`src/rtl/mc_pkg.sv`:
```
// mc_pkg: legal parameter ranges and the occupancy-counter width helper shared by the mc_pipe_sdff files.
package mc_pkg;
    localparam int WIDTH_MIN = 1;
    localparam int WIDTH_MAX = 64;
    localparam int DEPTH_MIN = 1;
    localparam int DEPTH_MAX = 16;

    function automatic int occ_width(input int depth);
        return $clog2(depth + 1);
    endfunction
endpackage

```
`src/rtl/mc_pipe_stage.sv`:
```
// mc_pipe_stage: one pipeline slot with a data register, a valid bit, a sync reset and a load enable.
module mc_pipe_stage
    import mc_pkg::*;
#(
    parameter int               WIDTH      = 1,
    parameter logic [WIDTH-1:0] SRST_VALUE = {WIDTH{1'b0}}
) (
    input  logic             CLK,
    input  logic             SRST,
    input  logic             i_load,
    input  logic             i_clr,
    input  logic [WIDTH-1:0] i_d,
    output logic [WIDTH-1:0] o_q,
    output logic             o_valid
);
    logic [WIDTH-1:0] r_q;
    logic             r_valid;

    // Loading wins over clearing so a stage that passes a word on and takes a new one stays full.
    always_ff @(posedge CLK) begin
        if (SRST) begin
            r_q     <= SRST_VALUE;
            r_valid <= 1'b0;
        end else if (i_load) begin
            r_q     <= i_d;
            r_valid <= 1'b1;
        end else if (i_clr) begin
            r_valid <= 1'b0;
        end
    end

    assign o_q     = r_q;
    assign o_valid = r_valid;
endmodule

```
`src/rtl/mc_pipe_sdff.sv`:
```
// mc_pipe_sdff: valid/ready register pipeline of DEPTH stages with bubble collapse and sync reset.
// Define MC_PIPE_OCC_EN to add the OCC port reporting the number of valid stages.
module mc_pipe_sdff
    import mc_pkg::*;
#(
    parameter int               WIDTH      = 1,
    parameter int               DEPTH      = 2,
    parameter logic [WIDTH-1:0] SRST_VALUE = {WIDTH{1'b0}}
) (
    input  logic             CLK,
    input  logic             SRST,
    input  logic             IN_VALID,
    output logic             IN_READY,
    input  logic [WIDTH-1:0] D,
    output logic             OUT_VALID,
    input  logic             OUT_READY,
    output logic [WIDTH-1:0] Q
`ifdef MC_PIPE_OCC_EN
    ,
    output logic [occ_width(DEPTH)-1:0] OCC
`endif
);
    logic [DEPTH-1:0] w_valid;
    logic [DEPTH-1:0] w_adv;
    logic [DEPTH-1:0] w_load;
    logic [WIDTH-1:0] w_data [DEPTH];
    logic [WIDTH-1:0] w_din  [DEPTH];
    logic             w_in_hs;

    // Readiness ripples from the output end back to the input so bubbles collapse in one cycle.
    always_comb begin
        w_adv            = '0;
        w_adv[DEPTH-1]   = w_valid[DEPTH-1] & OUT_READY;
        for (int i = DEPTH - 2; i >= 0; i--)
            w_adv[i] = w_valid[i] & (!w_valid[i+1] | w_adv[i+1]);
        w_load    = '0;
        w_load[0] = w_in_hs;
        w_din[0]  = D;
        for (int i = 1; i < DEPTH; i++) begin
            w_load[i] = w_adv[i-1];
            w_din[i]  = w_data[i-1];
        end
    end

    assign IN_READY  = !SRST & (!w_valid[0] | w_adv[0]);
    assign w_in_hs   = IN_VALID & IN_READY;
    assign OUT_VALID = w_valid[DEPTH-1];
    assign Q         = w_data[DEPTH-1];

    for (genvar i = 0; i < DEPTH; i++) begin : g_stage
        mc_pipe_stage #(
            .WIDTH     (WIDTH),
            .SRST_VALUE(SRST_VALUE)
        ) u_stage (
            .CLK    (CLK),
            .SRST   (SRST),
            .i_load (w_load[i]),
            .i_clr  (w_adv[i]),
            .i_d    (w_din[i]),
            .o_q    (w_data[i]),
            .o_valid(w_valid[i])
        );
    end

`ifdef MC_PIPE_OCC_EN
    localparam int OW = occ_width(DEPTH);
    logic          w_out_hs;
    logic [OW-1:0] r_occ;

    assign w_out_hs = OUT_VALID & OUT_READY;

    always_ff @(posedge CLK) begin
        if (SRST)
            r_occ <= '0;
        else if (w_in_hs & !w_out_hs)
            r_occ <= r_occ + OW'(1);
        else if (!w_in_hs & w_out_hs)
            r_occ <= r_occ - OW'(1);
    end

    assign OCC = r_occ;
`endif
endmodule
```
`config.mk`:
```
export PLATFORM = ihp-sg13g2
export DESIGN_NAME = mc_pipe_sdff
export DESIGN_NICKNAME = d
export VERILOG_FILES = /design/src/rtl/mc_pkg.sv /design/src/rtl/mc_pipe_stage.sv /design/src/rtl/mc_pipe_sdff.sv
export SDC_FILE = /design/constraint.sdc
export NUM_CORES = 1
export LEC_CHECK = 0
export ABC_AREA = 0
export BUFFER_PORTS_ARGS = -buffer_cell sg13g2_buf_2
export CAP_MARGIN = 10
export CORE_AREA = 18 18 81 84
export CTS_CLUSTER_DIAMETER = 200
export CTS_CLUSTER_SIZE = 7
export DETAILED_ROUTE_END_ITERATION = 16
export DIE_AREA = 0 0 99 102
export PLACE_DENSITY = 0.3
export SETUP_SLACK_MARGIN = 0.2
export SLEW_MARGIN = 40
export SYNTH_ARGS = -nofsm -noshare
export SYNTH_HDL_FRONTEND = slang
export SYNTH_HIERARCHICAL = 1
export SYNTH_SLANG_ARGS = --single-unit
```
`constraint.sdc`:
```
create_clock -name CLK -period 1.6 [get_ports CLK]
set_input_delay 0.32 -clock CLK [delete_from_list [all_inputs] [get_ports CLK]]
set_output_delay 0.32 -clock CLK [all_outputs]
set_load 0.005 [all_outputs]
```
`ihp-sg13g2_excerpts/config.mk`:
```
# Excerpt of ihp-sg13g2/config.mk
# A value set with ?= is a default, which the design's own settings replace.
export DONT_USE_CELLS += \
sg13g2_lgcp_1 \
sg13g2_sighold \
sg13g2_slgcp_1 \
sg13g2_dfrbp_2
export MIN_ROUTING_LAYER    ?= Metal2
export MAX_ROUTING_LAYER    ?= Metal5
```
`ihp-sg13g2_excerpts/tech.lef`:
```
# Excerpt of ihp-sg13g2/lef/sg13g2_tech.lef
LAYER Metal1
  TYPE ROUTING ;
  DIRECTION HORIZONTAL ;
  PITCH 0.42 ;
  WIDTH 0.16 ;
END Metal1
LAYER Metal2
  TYPE ROUTING ;
  DIRECTION VERTICAL ;
  PITCH 0.48 ;
  WIDTH 0.20 ;
END Metal2
LAYER Metal3
  TYPE ROUTING ;
  DIRECTION HORIZONTAL ;
  PITCH 0.42 ;
  WIDTH 0.20 ;
END Metal3
LAYER Metal4
  TYPE ROUTING ;
  DIRECTION VERTICAL ;
  PITCH 0.48 ;
  WIDTH 0.20 ;
END Metal4
LAYER Metal5
  TYPE ROUTING ;
  DIRECTION HORIZONTAL ;
  PITCH 0.42 ;
  WIDTH 0.20 ;
END Metal5
# Excerpt of ihp-sg13g2/lef/sg13g2_stdcell.lef
SITE CoreSite
  CLASS CORE ;
  SIZE 0.48 BY 3.78 ;
END CoreSite
```
`ihp-sg13g2_excerpts/setRC.tcl`:
```
# Excerpt of ihp-sg13g2/setRC.tcl
# Resistance in kohm and capacitance in pF, per um of wire. Final timing uses extracted values instead.
set_layer_rc -layer Metal2 -resistance 2.53519E-03 -capacitance 1.69121E-04
set_layer_rc -layer Metal3 -resistance 1.54329E-03 -capacitance 1.82832E-04
set_layer_rc -layer Metal4 -resistance 6.31424E-04 -capacitance 1.66454E-04
set_layer_rc -layer Metal5 -resistance 6.84051E-04 -capacitance 8.57431E-05
set_wire_rc -signal -resistance 2.07259E-03 -capacitance 1.73072E-04
set_wire_rc -clock -resistance 2.48603E-03 -capacitance 1.44812E-04
```
`ihp-sg13g2_excerpts/cells.lib`:
```
/* Excerpt of the cell library that the flow read, with its values unchanged. Cells: for some kinds
   of gate, the type with the most total area after synthesis of the first run. It also covers part
   of the worst setup path after layout of the first run. Delay tables are given for some arcs of
   that path, cut to the rows and columns near its slews and loads. Other cells, attributes and
   tables are omitted. */
/* ihp-sg13g2/lib/sg13g2_stdcell_typ_1p20V_25C.lib */
library (sg13g2_stdcell_typ_1p20V_25C) {
  delay_model : table_lookup;
  capacitive_load_unit (1,pf);
  leakage_power_unit : "1pW";
  time_unit : "1ns";
  voltage_unit : "1V";
  input_threshold_pct_fall : 50;
  input_threshold_pct_rise : 50;
  nom_temperature : 25;
  nom_voltage : 1.2;
  output_threshold_pct_fall : 50;
  output_threshold_pct_rise : 50;
  slew_lower_threshold_pct_fall : 20;
  slew_lower_threshold_pct_rise : 20;
  slew_upper_threshold_pct_fall : 80;
  slew_upper_threshold_pct_rise : 80;
  operating_conditions (sg13g2_stdcell_typ_1p20V_25C) {
    process : 1;
    temperature : 25;
    voltage : 1.2;
  }
  lu_table_template (TIMING_DELAY_7x7ds1) {
    variable_1 : input_net_transition;
    variable_2 : total_output_net_capacitance;
  }
  cell (sg13g2_a21oi_1) {
    area : 9.072;
    cell_leakage_power : 114.477;
    pin (Y) {
      direction : "output";
      function : "!((A1*A2)+B1)";
      timing () {
        related_pin : "A2";
        timing_sense : negative_unate;
        timing_type : combinational;
        cell_fall (TIMING_DELAY_7x7ds1) {
          index_1 ("0.0186, 0.0966");
          index_2 ("0.001, 0.0234");
          values ( \
            "0.0437264, 0.138243", \
            "0.0725252, 0.175583" \
          );
        }
      }
    }
    pin (A1) {
      direction : "input";
      capacitance : 0.00301392;
    }
    pin (A2) {
      direction : "input";
      capacitance : 0.00304949;
    }
    pin (B1) {
      direction : "input";
      capacitance : 0.00287829;
    }
  }
  cell (sg13g2_buf_2) {
    area : 9.072;
    pin (X) {
      direction : "output";
      function : "A";
      timing () {
        related_pin : "A";
        timing_sense : positive_unate;
        timing_type : combinational;
        cell_fall (TIMING_DELAY_7x7ds1) {
          index_1 ("0.0186, 0.0966, 0.174");
          index_2 ("0.001, 0.0468");
          values ( \
            "0.0610477, 0.122568", \
            "0.0973287, 0.160149", \
            "0.121182, 0.185907" \
          );
        }
      }
    }
    pin (A) {
      direction : "input";
      capacitance : 0.00261926;
    }
  }
  cell (sg13g2_dfrbpq_1) {
    area : 48.9888;
    cell_leakage_power : 510.516;
    pin (Q) {
      direction : "output";
      function : "IQ";
      timing () {
        related_pin : "CLK";
        timing_sense : non_unate;
        timing_type : rising_edge;
        cell_rise (TIMING_DELAY_7x7ds1) {
          index_1 ("0.0186, 0.0966, 0.174");
          index_2 ("0.001, 0.0234");
          values ( \
            "0.156312, 0.221556", \
            "0.193883, 0.259702", \
            "0.219552, 0.28525" \
          );
        }
      }
    }
    pin (CLK) {
      direction : "input";
      capacitance : 0.00276968;
    }
    pin (D) {
      direction : "input";
      capacitance : 0.00141962;
    }
    pin (RESET_B) {
      direction : "input";
      capacitance : 0.00508666;
    }
    ff (IQ,IQN) {
      clear : "RESET_B'";
      clocked_on : "CLK";
      next_state : "D";
    }
  }
  cell (sg13g2_nand2b_1) {
    area : 9.072;
    cell_leakage_power : 128.618;
    pin (Y) {
      direction : "output";
      function : "!(!A_N*B)";
    }
    pin (A_N) {
      direction : "input";
      capacitance : 0.00224218;
    }
    pin (B) {
      direction : "input";
      capacitance : 0.00302537;
    }
  }
  cell (sg13g2_nor2b_2) {
    area : 12.7008;
    pin (Y) {
      direction : "output";
      function : "!(A+!B_N)";
      timing () {
        related_pin : "B_N";
        timing_sense : positive_unate;
        timing_type : combinational;
        cell_rise (TIMING_DELAY_7x7ds1) {
          index_1 ("0.0186, 0.0966, 0.174");
          index_2 ("0.001, 0.0468, 0.078");
          values ( \
            "0.0785573, 0.213982, 0.30378", \
            "0.116584, 0.252127, 0.34221", \
            "0.14183, 0.278166, 0.368214" \
          );
        }
      }
    }
    pin (A) {
      direction : "input";
      capacitance : 0.00567165;
    }
    pin (B_N) {
      direction : "input";
      capacitance : 0.00268047;
    }
  }
}
```
* The excerpt's cells in the synthesized netlist of the first run
Cells by type:
- dfrbpq_1 | count 4, total area 196.0 sq um
- nand2b_1 | count 5, total area 45.4 sq um
- a21oi_1 | count 4, total area 36.3 sq um
- nor2b_2 | count 1, total area 12.7 sq um
- other types (6) | count 10, total area 87.1 sq um
- all cells | count 24, total area 377.4 sq um

* Slew, load and delay along the final worst setup path of the first run
With extracted wires. A load is pins plus wire; the timer also models wire resistance, so a delay can differ from the table's value at that load.
Launch: path kind reg2out, clock arrival at the launching flip-flop 0.1329 ns
Arcs:
- dfrbpq_1 | timing arc CLK->Q, edge in and out rise->rise, input wire delay 0.0000 ns, input transition 0.0285 ns, fanout 4, load capacitance 0.0147 pF, cell delay 0.2010 ns
- nor2b_2 | timing arc B_N->Y, edge in and out rise->rise, input wire delay 0.0002 ns, input transition 0.0682 ns, fanout 3, load capacitance 0.0112 pF, cell delay 0.1328 ns
- a21oi_1 | timing arc A2->Y, edge in and out rise->fall, input wire delay 0.0001 ns, input transition 0.0627 ns, fanout 1, load capacitance 0.0038 pF, cell delay 0.0725 ns
- buf_2 | timing arc A->X, edge in and out fall->fall, input wire delay 0.0000 ns, input transition 0.0498 ns, fanout 1, load capacitance 0.0070 pF, cell delay 0.0836 ns
End of the path: data arrival time 0.6231 ns, data required time 1.2800 ns, setup slack 0.6569 ns

==> metrics.md, run 1 <==
| Metric | Value |
|---|---|
| Status | `finished clean` |
| Final hold violation count | `0` |
| Diodes inserted | `0` |
| Port Buf Inserts | `7` |
| Sequential share of the synthesized area | `0.5192` |
| Relative slew slack | `0.9423` |
| First-pass GRT wire length | `1108 um` |
| Final Max Tran Viols | `0` |
| Nets@finish | `43` |
| Initial antenna violation count | `0` |
| Share of post-route cells with drive strength above 1 | `0.3611` |
| MaxCap Viol Count | `0` |
| Bufs on Longest Clock Path | `2` |
| Post-synth top area share | `0.5192` |
| Clock group share of total power | `0.271` |
| PwrDens | `463.8 nW/um^2` |
| Final period util | `0.5894` |
| Most used DFF post-synth | `dfrbpq_1` |
| Via density | `~4.6` |
| Wire per inst | `19.19 um` |
| Yosys warns | `5` |
| Syn-to-layout area delta | `27.88%` |
| Hold/Removal Path Class | `reg2reg` |
| Unrepaired setup endpoints after global routing | `false` |
| RD Place Congestion | `0.4549` |
| Num tapcells | `0` |
| Seq pwr share | `0.642` |
| CTS sink cnt | `4` |
| All-Layer GR Usage | `0.01241` |
| Final setup viols | `0` |
| Critical path class | `reg2out` |
| Synthesis-stage register bit count | `4` |
| Achievable frequency | `approximately 1100 MHz` |
| Top cells by area, synth | `dfrbpq_1 52%, nand2b_1 12%, a21oi_1 9.6%` |
| VDD IR max | `around 0.0014 V` |
| Worst r2r src | `g_stage[1].u_stage/o_valid` |
| Total power | `0.0002239 W` |
| 1st-iter DRT viols | `13` |
| Dpl cell area | `455.4 um^2` |
| Most common cell in the netlist | `nand2b_1` |
| Clk_skew | `roughly 1.2 ps` |
| Number of global-route vias before repair | `between 150 and 200` |
| Cell area after layout | `482.6 um^2` |
| Skew-Pair Late Insertion Delay | `130 ps` |
| Area of the multi-input gates | `between 150 and 200 um^2` |
| Internal power | `about 0.00019 W` |
| CTS root buffer | `buf_2` |
| Vias | `approximately 160` |
| Rows | `17` |
| Syn Area/Cell | `15.72 um^2` |
| Max-fanout violation count | `0` |
| Setup_tns | `0 ps` |
| Final Util | `0.1204` |
| Postcts setup bufs | `0` |
| Post-route antenna net violation count | `0` |
| Cell Area, Synth | `377.4 um^2` |
| Die area | `10100 um^2` |
| Slew @ Worst Pin | `about 140 ps` |
| Aggregate routed wire length | `691 um` |
| Top post-synthesis cells by count | `5 x nand2b_1, 4 x a21oi_1, 4 x dfrbpq_1` |
| CTS tree | `built` |
| Crit path from | `g_stage[1].u_stage/o_valid` |
| CTS Buf Count | `3` |
| Sw Ratio | `0.1554` |
| Final min period | `943.1 ps` |
| Largest net degree at the start of global routing | `7` |
| Hold Buf Count CTS | `0` |
| HP Start | `g_stage[0].u_stage/o_q` |
| Logic gate share of total power | `0.087` |
| Clock slew seen by the registers of the worst setup and hold paths | `around 30 ps` |
| CP Capture Type | `primary output` |
| Total grt overflow | `0` |
| Critical-path maximum fanout | `4` |
| CORE AREA | `between 4000 and 5000 um^2` |
| Die height | `102 um` |
| Sequential Area | `196.0 um^2` |
| Drc violations | `0` |
| Critical path launch point type | `register` |
| Boundary Pins | `8` |
| Cell count after synthesis | `24` |
| NetSw | `0.00003479 W` |
| Static Leakage | `219.3 nW` |
| Chip Width | `99 um` |
| Req. time, crit path | `1280 ps` |
| Htree depth | `1` |
| Fillers | `312` |
| Area leader, netlist | `dfrbpq_1` |
| Critical Path AT | `~620 ps` |
| CTS resizes | `0` |
| Starting Density | `0.09412` |
| Drt pass-1 iters | `3` |
| Distinct cells, synth | `10` |
[power by group through the flow]
| stage | logic [W] | clock network, W | registers [W] |
|---|---|---|---|
| 3_3_place_gp | 0.0000200 | 0 | 0.000145 |
| 6_report | 0.0000195 | 0.0000608 | 0.000144 |
| 5_1_grt | 0.0000222 | 0.0000705 | 0.000144 |
| 4_1_cts | 0.0000201 | 0.0000633 | 0.000144 |
| 2_1_floorplan | 0.0000111 | 0 | 0.000145 |
| 3_5_place_dp | 0.0000200 | 0 | 0.000145 |
[final timing paths]
| check | slack [ps] | end | depth (start not counted) |
|---|---|---|---|
| max reg2reg | 850 | g_stage[0].u_stage/o_q | 4 |
| min reg2reg | 300 | g_stage[1].u_stage/o_q | 2 |
| min | 300 | g_stage[1].u_stage/o_q | 2 |
| max | 660 | IN_READY | 3 |
[flip-flops by register name, summed over array words and instances, names as in the netlist]
name and cells:
g_stage.u_stage/o_q 2, g_stage.u_stage/o_valid 2
[area by class of cell]
class	count	share of cell area
Timing Repair Buffer	7	0.1316
Inverter	2	0.02256
Tie cell	4	0.06015
Sequential cell	4	0.4060
Clock buffer	3	0.05639
Multi-Input combinational cell	16	0.3233
[stage by stage]
step	hold WS [ps]	setup slack, ps	std cells
6_report	297.1	656.9	36
5_1_grt	325.6	590.4	36
4_1_cts	300.5	635.3	36
3_5_place_dp	289.5	665.2	33
3_3_place_gp	294.8	663.0	33
2_1_floorplan	273.7	834.9	26
[cell families after synthesis]
logic type / Yosys count / synth area share
AOI/OAI and AO/OA: 6 / 0.1731
DFF: 4 / 0.5192
other: 2 / 0.03846
and+or+nand+nor: 10 / 0.2404
buffers and inverters: 2 / 0.02885
[critical path, stage by stage, from the launching register on]
cell	delay, ps
dfrbpq_1	200
nor2b_2	130
a21oi_1	70
buf_2	80
[cell usage in the layout (no fill, tap or decap)]
cell / count
buf_2: 10
nand2b_1: 5
a21oi_1: 4
dfrbpq_1: 4
tiehi: 4
inv_1: 2
nand2_1: 2
a21oi_2: 2
and2_1: 1
nor2b_2: 1
nor2b_1: 1
[metal layers]
layer | up-vias | GRT usage | routed length [um]
Metal5 | - | 0 | 0
Metal4 | 0 | 0 | 2
Metal3 | 2 | 0.02527 | 351
Metal2 | 64 | 0.02398 | 337
Metal1 | 98 | - | -
Power figures use the tool's default switching activity.
==> inputs of run 2 (changes only) <==
--- a/config.mk
+++ b/config.mk
@@ -5,7 +5,7 @@
 export SDC_FILE = /design/constraint.sdc
 export NUM_CORES = 1
 export LEC_CHECK = 0
-export ABC_AREA = 0
+export ABC_AREA = 1
 export BUFFER_PORTS_ARGS = -buffer_cell sg13g2_buf_2
 export CAP_MARGIN = 10
 export CORE_AREA = 18 18 81 84
==> constraint.sdc (replaced) <==
create_clock -name CLK -period 1 [get_ports CLK]
set_input_delay 0.2 -clock CLK [delete_from_list [all_inputs] [get_ports CLK]]
set_output_delay 0.2 -clock CLK [all_outputs]
set_load 0.005 [all_outputs]
==> run 2 against run 1 <==
Register-to-register slack got worse by 580 ps. Sequential share of layout area is 7.8 points lower. Wire length increased by 11%. Hold slack got worse by 65 ps. Synthesized cell count increased by 25%. Flip-flop and latch count unchanged. Clock power increased by 60%. Critical path type unchanged. Critical endpoint unchanged. Largest cell class unchanged.
==> metrics.md, run 2 <==
| Metric | Value |
|---|---|
| Status | `finished clean` |
| CTS Buf Count | `3` |
| Cell area after layout | `607.8 um^2` |
| Top post-synthesis cells by count | `4 x dfrbpq_1, 4 x nor2_2` |
| First-pass GRT wire length | `1339 um` |
| MaxCap Viol Count | `0` |
| CTS root buffer | `buf_2` |
| CTS tree | `built` |
| Num tapcells | `0` |
| Most used DFF post-synth | `dfrbpq_1` |
| Final Max Tran Viols | `0` |
| HPWL Detailed | `644.1 um` |
| Critical-path maximum fanout | `3` |
| Yosys warns | `5` |
| Starting Density | `0.1140` |
| Post-route insts no fill | `47` |
| Distinct cells, synth | `13` |
| Max-fanout violation count | `0` |
| Largest net degree at the start of global routing | `6` |
| Chip Width | `99 um` |
| Placed cells | `39` |
| Area leader, netlist | `dfrbpq_1` |
| Synthesis-stage register bit count | `4` |
| Dpl cell area | `535.2 um^2` |
| RD Place Congestion | `0.4483` |
| Relative slew slack | `0.9454` |
| CP Capture Type | `primary output` |
| 1st-iter DRT viols | `11` |
| Boundary Pins | `8` |
| Final period util | `0.7795` |
| Final Util | `0.1516` |
| Die area | `slightly above 10000 um^2` |
| Top cells by area, synth | `dfrbpq_1 43%, nor2_2 9.5%, inv_4 7.1%` |
| Skew-Pair Late Insertion Delay | `between 100 and 150 ps` |
| Clock slew seen by the registers of the worst setup and hold paths | `around 30 ps` |
| Nets@finish | `54` |
| Final setup viols | `0` |
| Slew @ Worst Pin | `137.0 ps` |
| Hold Buf Count CTS | `0` |
| Diodes inserted | `0` |
| Critical Path AT | `approximately 580 ps` |
| Static Leakage | `~210 nW` |
| Htree depth | `1` |
| Achievable frequency | `1283 MHz` |
| CTS sink cnt | `4` |
| Share of post-route cells with drive strength above 1 | `0.6596` |
| Syn-to-layout area delta | `32.94%` |
| Sequential share of the synthesized area | `0.4286` |
| Vias | `192` |
| Post-route antenna net violation count | `0` |
| Syn Area/Cell | `15.24 um^2` |
| Wire per inst | `roughly 16 um` |
| Hold depth | `2` |
| Cell count after synthesis | `30` |
| Bufs on Longest Clock Path | `2` |
| Via density | `4.085` |
| Unrepaired setup endpoints after global routing | `true` |
| Initial antenna violation count | `0` |
| All-Layer GR Usage | `0.01418` |
| Number of global-route vias before repair | `about 230` |
| Critical path launch point type | `register` |
| Clk_skew | `approximately 0.55 ps` |
| Cell Area, Synth | `between 400 and 500 um^2` |
| R2R cell count | `5` |
| Req. time, crit path | `800 ps` |
| PwrDens | `around 640 nW/um^2` |
| Hold Slack | `231.7 ps` |
| Aggregate routed wire length | `769 um` |
| Final hold violation count | `0` |
| CORE AREA | `around 4000 um^2` |
| VDD IR max | `between 0.003 and 0.004 V` |
| Setup_tns | `0 ps` |
| Drt pass-1 iters | `2` |
| Post-synth top area share | `0.4286` |
| Commonest cells after routing, fill and taps aside | `10 x buf_2, 5 x buf_1, 4 x nor2_2, 4 x tiehi` |
| Critical path class | `reg2out` |
| Rows | `17` |
| Drc violations | `0` |
| Die height | `around 100 um` |
| Total grt overflow | `0` |
| Hold/Removal Path Class | `in2reg` |
| Port Buf Inserts | `7` |
| Leading cell type in the layout, fill and taps excluded | `buf_2` |
| Final min period | `779.5 ps` |
==> run 2: power by group <==
part | total [W] | switching, W | internal, W
registers | 0.000236 | 0.00000424 | 0.000232
clock network | 0.0000971 | 0.0000385 | 0.0000584
logic | 0.0000546 | 0.0000284 | 0.0000262
total | 0.000388 | 0.0000711 | 0.000317
==> run 2: logic make-up (layout without fill, tap and decap cells) <==
logic type | after synthesis | after routing | share of synthesized area
simple gates | 12 | 12 | 0.3016
buf+inv | 9 | 24 | 0.1548
flops | 4 | 4 | 0.4286
compound gates | 3 | 3 | 0.08333
other cells | 2 | 4 | 0.03175
==> run 2: worst paths after layout <==
kind	to	slack (ps)	start
max	IN_READY	220	g_stage[1].u_stage/o_valid
min	g_stage[0].u_stage/o_valid	230	SRST
max reg2reg	g_stage[1].u_stage/o_q	270	g_stage[1].u_stage/o_valid
min reg2reg	g_stage[1].u_stage/o_q	310	g_stage[1].u_stage/o_q
==> run 2: cell type report <==
cell class | instances | area, um^2
clock buffers | 3 | 27.22
fillers | 311 | 3402
inverters | 9 | 70.76
multi-input cells | 15 | 181.4
flip-flops and latches | 4 | 199.6
tie cells | 4 | 29.03
repair buffers | 12 | 99.79
==> run 2: repair_timing <==
item	4_1_cts	5_1_grt
gates resized for setup	2	1
setup buffers	4	1
gates cloned	0	0
pin swaps	1	1
endpoints found under the setup margin	1	4
==> run 2: per-stage QoR <==
step | total power [W] | worst slack (ps)
CTS | 0.0003921 | 202.6
floorplan | 0.0002673 | 337.9
global placement | 0.0002864 | 199.0
finish | 0.0003879 | 220.5
detailed placement | 0.0002865 | 194.9
global route | 0.0004179 | 167.4
==> run 2: worst max-delay path, cell delays in order, from the launching register on <==
cell	delay (ps)
dfrbpq_2	190
nand3_1	110
nand2_2	60
inv_2	30
buf_2	70
==> run 2: per-layer routing <==
metal   wire length (um)  track usage
Metal2               419      0.03103
Metal3               350      0.02601
Metal4                 0            0
Metal5                 0            0
==> inputs of run 3 (changes only) <==
==> constraint.sdc (replaced) <==
create_clock -name CLK -period 0.8 [get_ports CLK]
set_input_delay 0.16 -clock CLK [delete_from_list [all_inputs] [get_ports CLK]]
set_output_delay 0.16 -clock CLK [all_outputs]
set_load 0.005 [all_outputs]
==> run 3 against run 2 <==
Clock power increased by 45%. Clock-buffer cell count increased by 1. Sequential power increased by 25%. Hold slack got worse by 30 ps. First-iteration DRC count decreased by 82%. Largest power group unchanged. Utilization about the same. Wire length decreased by 2.1%.
==> metrics.md, run 3 (same netlist as run 2, synthesis figures left out) <==
| Metric | Value |
|---|---|
| Status | `finished clean` |
| Syn-to-layout area delta | `33.33%` |
| Aggregate routed wire length | `753 um` |
| Crit-path slowest cell | `dfrbpq_2` |
| Final Max Tran Viols | `0` |
| Boundary Pins | `8` |
| CTS root buffer | `buf_2` |
| Final min period | `722.1 ps` |
| Clk_skew | `3.236 ps` |
| Crit-path max cell delay | `around 180 ps` |
| Commonest cells after routing, fill and taps aside | `10 x buf_2, 5 x buf_1, 4 x nor2_2, 4 x tiehi` |
| Hold/Removal Path Class | `in2reg` |
| 1st-iter DRT viols | `2` |
| Bufs on Longest Clock Path | `2` |
| Hold Buf Count CTS | `0` |
| All-Layer GR Usage | `0.01272` |
| Slew @ Worst Pin | `133.0 ps` |
| Post-route antenna net violation count | `0` |
| Logic gate share of total power | `0.134` |
| Leading cell type in the layout, fill and taps excluded | `buf_2` |
| Final hold violation count | `0` |
| MaxCap Viol Count | `0` |
| Max-fanout violation count | `0` |
| HPWL Detailed | `630.4 um` |
| Initial antenna violation count | `0` |
| Die height | `102 um` |
| Worst path top cell family by delay | `flip-flops` |
| RD Place Congestion | `0.4565` |
| Setup_tns | `0 ps` |
| Drt pass-1 iters | `2` |
| Diodes inserted | `0` |
| Port Buf Inserts | `7` |
| First-pass GRT wire length | `about 1200 um` |
| Critical path class | `reg2out` |
| Final setup viols | `0` |
| Critical-path maximum fanout | `2` |
| Share of post-route cells with drive strength above 1 | `0.6809` |
| Via density | `approximately 4` |
| Critical Path AT | `about 560 ps` |
| Largest net degree at the start of global routing | `5` |
| Static Leakage | `212.3 nW` |
| Drc violations | `0` |
| Relative slew slack | `0.9469` |
| Wire per inst | `16.02 um` |
| Critical path launch point type | `register` |
| Sw Ratio | `0.1871` |
| Buf/Inv on CP | `2` |
| Routed wl Metal4 | `0 um` |
| Total grt overflow | `0` |
| Number of global-route vias before repair | `~210` |
| PwrDens | `826.1 nW/um^2` |
| Skew-Pair Late Insertion Delay | `140 ps` |
| Vias | `187` |
| Req. time, crit path | `around 640 ps` |
| Cell area after layout | `609.6 um^2` |
| Fillers | `310` |
| Die area | `10100 um^2` |
| CTS sink cnt | `4` |
| Crit-path cells | `nand3_1 > nand2_2 > inv_2 > buf_2` |
| NetSw | `roughly 0.000094 W` |
| Metal2 wire length | `405 um` |
| Nets@finish | `53` |
| CORE AREA | `4010 um^2` |
| Achievable frequency | `~1400 MHz` |
| Chip Width | `around 100 um` |
| Htree depth | `1` |
| Num tapcells | `0` |
| Dpl cell area | `549.8 um^2` |
| Internal power | `around 0.00041 W` |
| Wire length on Metal3 | `347 um` |
| Clock slew seen by the registers of the worst setup and hold paths | `30 ps` |
| Starting Density | `0.1140` |
| Clock group share of total power | `0.279` |
| Seq pwr share | `0.587` |
| CTS tree | `built` |
| CTS Buf Count | `3` |
| CP Capture Type | `primary output` |
| Unrepaired setup endpoints after global routing | `true` |
| FF-to-FF setup slack | `90 ps` |
| Final period util | `0.9026` |
| VDD IR max | `0.002133 V` |
| Rows | `17` |
==> run 3: power by group through the flow <==
| stage | logic, W | registers [W] | clock network, W |
|---|---|---|---|
| 2_1_floorplan | 0.0000379 | 0.000298 | 0 |
| 3_3_place_gp | 0.0000619 | 0.000300 | 0 |
| 3_5_place_dp | 0.0000619 | 0.000299 | 0 |
| 4_1_cts | 0.0000691 | 0.000295 | 0.000146 |
| 5_1_grt | 0.0000766 | 0.000296 | 0.000159 |
| 6_report | 0.0000675 | 0.000296 | 0.000141 |
==> run 3: worst register-to-register path, stage by stage (launching register included) <==
cell	delay, ps
dfrbpq_2	180
nand3_1	50
nand2_2	60
buf_1	80
nor2b_2	90
nor2_2	50
nor3_2	80
==> run 3: final cells by class <==
type / count / area (um^2) / share of cell area
sequential: 4 / 201.4 / 0.3304
multi-input combinational: 15 / 181.4 / 0.2976
timing repair buffer: 11 / 92.53 / 0.1518
inverter: 9 / 70.76 / 0.1161
clock buffer: 4 / 34.47 / 0.05655
tie: 4 / 29.03 / 0.04762
==> run 3: path summary, 6_finish.rpt <==
path	start	to	depth (start not counted)
hold / removal	D	g_stage[0].u_stage/o_q	3
setup reg to reg	g_stage[1].u_stage/o_valid	g_stage[0].u_stage/o_q	6
hold reg to reg	g_stage[1].u_stage/o_q	g_stage[1].u_stage/o_q	2
setup / recovery	g_stage[1].u_stage/o_valid	IN_READY	4
==> run 3: repair_timing <==
| item | 4_1_cts | 5_1_grt |
|---|---|---|
| setup buffers | 3 | 0 |
| setup endpoints to repair | 6 | 7 |
| pin swaps | 3 | 2 |
| gates resized for setup | 1 | 1 |
==> run 3: per-stage QoR <==
stage,instances,setup slack [ps],utilization,hold slack [ps],total power (W)
2_1_floorplan,32,168.4,-,209.8,0.0003364
3_3_place_gp,40,55.98,0.1371,302.2,0.0003614
3_5_place_dp,40,58.13,0.1371,300.9,0.0003613
4_1_cts,47,53.68,0.1516,199.8,0.0005092
5_1_grt,47,13.98,0.1520,193.9,0.0005315
6_report,47,77.89,0.1520,202.0,0.0005036
==> run 3: metal layers <==
layer / part of all wire / vias to the layer above / GRT usage
Metal5: 0 / - / 0
Metal4: 0 / 0 / 0
Metal3: 0.46 / 0 / 0.02564
Metal2: 0.54 / 69 / 0.02492
Metal1: - / 118 / -
